--- src/rtl/fifo_sync_core.sv ---
// fifo_sync_core: single-clock first-word-fall-through FIFO with full/empty flags and usage count
module fifo_sync_core #(
  parameter int DATA_WIDTH = 8,
  parameter int DEPTH      = 32
) (
  input  logic                     clk_i,
  input  logic                     rst_ni,
  input  logic                     w_en_i,
  input  logic [DATA_WIDTH-1:0]    w_data_i,
  input  logic                     r_en_i,
  output logic [DATA_WIDTH-1:0]    r_data_o,
  output logic                     w_full_o,
  output logic                     r_empty_o,
  output logic [$clog2(DEPTH):0]   usage_o
);
  localparam int AW = $clog2(DEPTH);
  logic [AW:0] wptr, rptr;
  logic [DATA_WIDTH-1:0] mem [DEPTH];
  logic wr_ok, rd_ok;
  assign wr_ok = w_en_i && !w_full_o;
  assign rd_ok = r_en_i && !r_empty_o;
  assign r_empty_o = wptr == rptr;
  // wrap bits differ but addresses match: the writer is a full lap ahead
  assign w_full_o = (wptr[AW] != rptr[AW]) && (wptr[AW-1:0] == rptr[AW-1:0]);
  assign usage_o = wptr - rptr;
  assign r_data_o = mem[rptr[AW-1:0]];
  always_ff @(posedge clk_i or negedge rst_ni) begin
    if (!rst_ni) begin
      wptr <= '0;
      rptr <= '0;
    end else begin
      if (wr_ok) wptr <= wptr + 1'b1;
      if (rd_ok) rptr <= rptr + 1'b1;
    end
  end
  always_ff @(posedge clk_i) begin
    if (wr_ok) mem[wptr[AW-1:0]] <= w_data_i;
  end
endmodule

--- config.mk ---
export PLATFORM = asap7
export DESIGN_NAME = fifo_sync_core
export DESIGN_NICKNAME = d
export VERILOG_FILES = /design/src/rtl/fifo_sync_core.sv
export SDC_FILE = /design/constraint.sdc
export NUM_CORES = 1
export LEC_CHECK = 0
export ABC_CLOCK_PERIOD_IN_PS = 610
export BUFFER_PORTS_ARGS = -buffer_cell BUFx2_ASAP7_75t_R
export CORE_MARGIN = 0.75
export CORE_UTILIZATION = 47
export CORNER = BC
export DETAILED_ROUTE_END_ITERATION = 12
export PLACE_DENSITY = 0.66
export SETUP_SLACK_MARGIN = 50.0
export SYNTH_ARGS = -nofsm -noshare
export SYNTH_HDL_FRONTEND = slang
export SYNTH_SLANG_ARGS = --single-unit
--- constraint.sdc ---
# times in ps, capacitances in fF
create_clock -name clk_i -period 610 [get_ports clk_i]
set_input_delay 30.5 -clock clk_i [delete_from_list [all_inputs] [get_ports clk_i]]
set_output_delay 30.5 -clock clk_i [all_outputs]
set_load 2 [all_outputs]
==> results.md <==
- Layout net count: 1,393
- Placed Cells: 1,488
- Total routed wirelength: roughly 4 mm
- Vias/cell: 8.02
- Arrival time worst endpoint: 436 ps
- Area of the core: 405 sq um
- WP data required: 580 ps
- Status: completed
- RD Place Congestion: 0.576
- Fin. max-slew vios: 0
- Final routed DRC violation total: 0
- Post-CTS Setup Repair Bufs: 0
- Htree depth: 1
- Most frequent cell after synthesis: DFFHQNx1
- Worst path max stage delay: 94 ps
- WL M4: 335 microns
- Commonest cells in the netlist: DFFHQNx1, NAND2x1, OA21x2
- Vias in the first global route: 10,600
- Crit path max fanout: 23
- Pwr dens: roughly 21,000 nW/um^2
- Ys flop type: DFFHQNx1
- Top cells by area, synth: DFFHQNx1, OA21x2, NAND2x1, AO21x1, AND2x2
- PortBufs: 27
- First-pass GRT wire length: 6.05 mm
- Fillers: 1,960
- Hold slack: 5.18 ps
- CTS Buffer Depth: 3
- Clk sinks: 268
- Multi-input logic area: ~95 sq um
- Cells after synthesis: 1,433
- Post-route cell area: 191 sq um
- Worst-case clock skew: 6.35 ps
- Total iterations of the first detailed-routing run: 4
- Total GRT Usage: 9.96%
- Resize count post-CTS: 0
- Syn. warnings: 1
- Synthesized area: 193 sq um
- Die Wd: 21.8 microns
- Routed WL per cell: 2.60 microns
- Pin count of the biggest net entering global routing: 148
- Post-synth top area cell: DFFHQNx1
- Post-route ant nets: 0
- CP delay by family, top: simple AND/OR/NAND/NOR gates
- Worst Setup End Kind: primary output
- Final Non-Filler Cells: 1,543
- Placed cell area: 184 sq um
- Skew-Pair Late Insertion Delay: between 70 and 80 ps
- Via count: 12,400
- TritonCTS clock tree: built
- Initial Utilization: 47.7%
- Slew @ Worst Pin: 317 ps
- Worst vdd rail ir drop: 9.54 mV
- Setup TNS: 0 ps
- Max Freq: 2.14 GHz
- Crit-path cells: INVx1 -> AND2x2 -> OA211x2 -> OR4x1 -> NAND3x1 -> OA31x2 -> BUFx2
- Layout area overhead: -0.997%
- Fin crit share: 76.5%
- Sequential cell area: 79.2 sq um
- ANT cells: 0
- #FFs+latches synth: roughly 270
- Setup violators final: 0
- Die area: 474 sq um
- RSZ-0062 raised after global routing: no
- Worst path slowest cell: DFFASRHQNx1
- Critical path startpoint category: flip-flop
- Worst min-delay path class: input pin to flip-flop
- Clock-pin slew on the worst setup and hold paths: 13 ps
- Die Ht: 21.8 microns
- Ports: 28
- Asr flop ratio synth: 4.48%
- Mean post-synth cell area: about 0.13 sq um
- Max-cap violations: 0
- Site Rows: 74
- Layout cell share with drive strength beyond 1: between 30% and 40%
- CTS Root Cell: BUFx4
- Grt ovf: 0
- M2 WL: 1.72 mm
- Num CTS Buffers: 30
- Synth top area share: 38.7%
- Dpl hpwl: 2.46 mm
- Hold_buf cts: 6
- LEAKAGE: 117 nW
- Final Hold Fails: 0
- Cell variety after synth: 37
- Iter 0 DRT Violations: 292
- Sequential fraction of the synthesis area: a little over 40%
- Kind of critical path: flip-flop to primary output
- CP bufs+invs: 2
- Fin crit period: 467 ps
- Slew margin rel.: under 10%
- Routed wl M3: 1.89 mm
==> final cells by class <==
class	count	share of cell area [%]
inverters	56	1.29
flip-flops and latches	268	41.4
clock buffers	48	3.44
tie cells	12	0.275
multi-input cells	973	49.8
well taps	148	2.26
repair buffers	38	1.51
==> placed cells by master, fill, tap and decap left out, types with 2 or more instances in the layout <==
master / synthesis / layout
INVx1: 56 / 55
OR4x1: 8 / 8
OA31x2: 2 / 2
AND2x2: 100 / 100
OA21x2: 238 / 238
AND3x1: 3 / 3
NOR2x2: 6 / 6
BUFx4f: 0 / 3
OR2x2: 11 / 11
OR3x1: 45 / 45
DFFHQNx1: 256 / 256
NAND2x1: 243 / 243
AO221x1: 21 / 21
BUFx3: 17 / 3
XNOR2x2: 15 / 15
TIEHIx1: 1 / 12
DFFASRHQNx1: 12 / 12
BUFx8: 0 / 28
NAND3x1: 2 / 2
BUFx2: 71 / 48
MAJx2: 3 / 3
AO22x1: 7 / 7
BUFx4: 0 / 3
XNOR2x1: 2 / 2
AO21x1: 139 / 139
XOR2x2: 2 / 2
OA211x2: 49 / 49
AO21x2: 11 / 11
FAx1: 2 / 2
NOR2x1: 54 / 54
AOI22x1: 3 / 3
==> power breakdown <==
group | internal [W] | switching (W)
logic | 0.00111 | 0.000814
clock network | 0.000260 | 0.000231
registers | 0.00132 | 0.000297
==> per-stage QoR <==
step	total power, W	setup WS [ps]	util [%]
floorplan	0.00334	371	-
finish	0.00404	143	47.2
detailed placement	0.00354	234	45.5
global route	0.00416	130	47.2
CTS	0.00403	152	47.2
global placement	0.00354	241	45.5
==> registers in the layout, summed over array words and instances, names as in the netlist <==
register	flops
mem	256
rptr	6
wptr	6
==> per-layer routing <==
layer | up-vias | track usage (%) | share of wire, %
M3 | 659 | 19.5 | 47
M4 | 70 | 1.83 | 8.3
M5 | 0 | 1.28 | 1.6
M2 | 7009 | 25.9 | 43
M7 | - | 0 | 0
M6 | 0 | 0 | 0
M1 | 4641 | - | -
==> worst paths after layout <==
path,slack [ps],depth (start not counted),startpoint,end
min in group asynchronous,12,6,rst_ni,wptr[1]
min reg2reg,44,2,mem[18][6],mem[18][6]
max reg2reg,255,6,rptr[2],mem[15][3]
max in group asynchronous,580,6,rst_ni,wptr[2]
max,143,7,rptr[1],r_data_o[2]
min,5,2,w_data_i[0],mem[6][0]
==> cell families (layout without fill, tap and decap cells) <==
logic type	Yosys count	after routing	synth area share, %
fa+ha+maj	5	5	0.415
buf+inv	191	142	9.66
flops	268	268	41.0
simple gates	475	475	22.0
compound gates	473	473	25.2
other cells	1	12	0.0227
xor+xnor	20	20	1.68
Power figures use the tool's default switching activity.
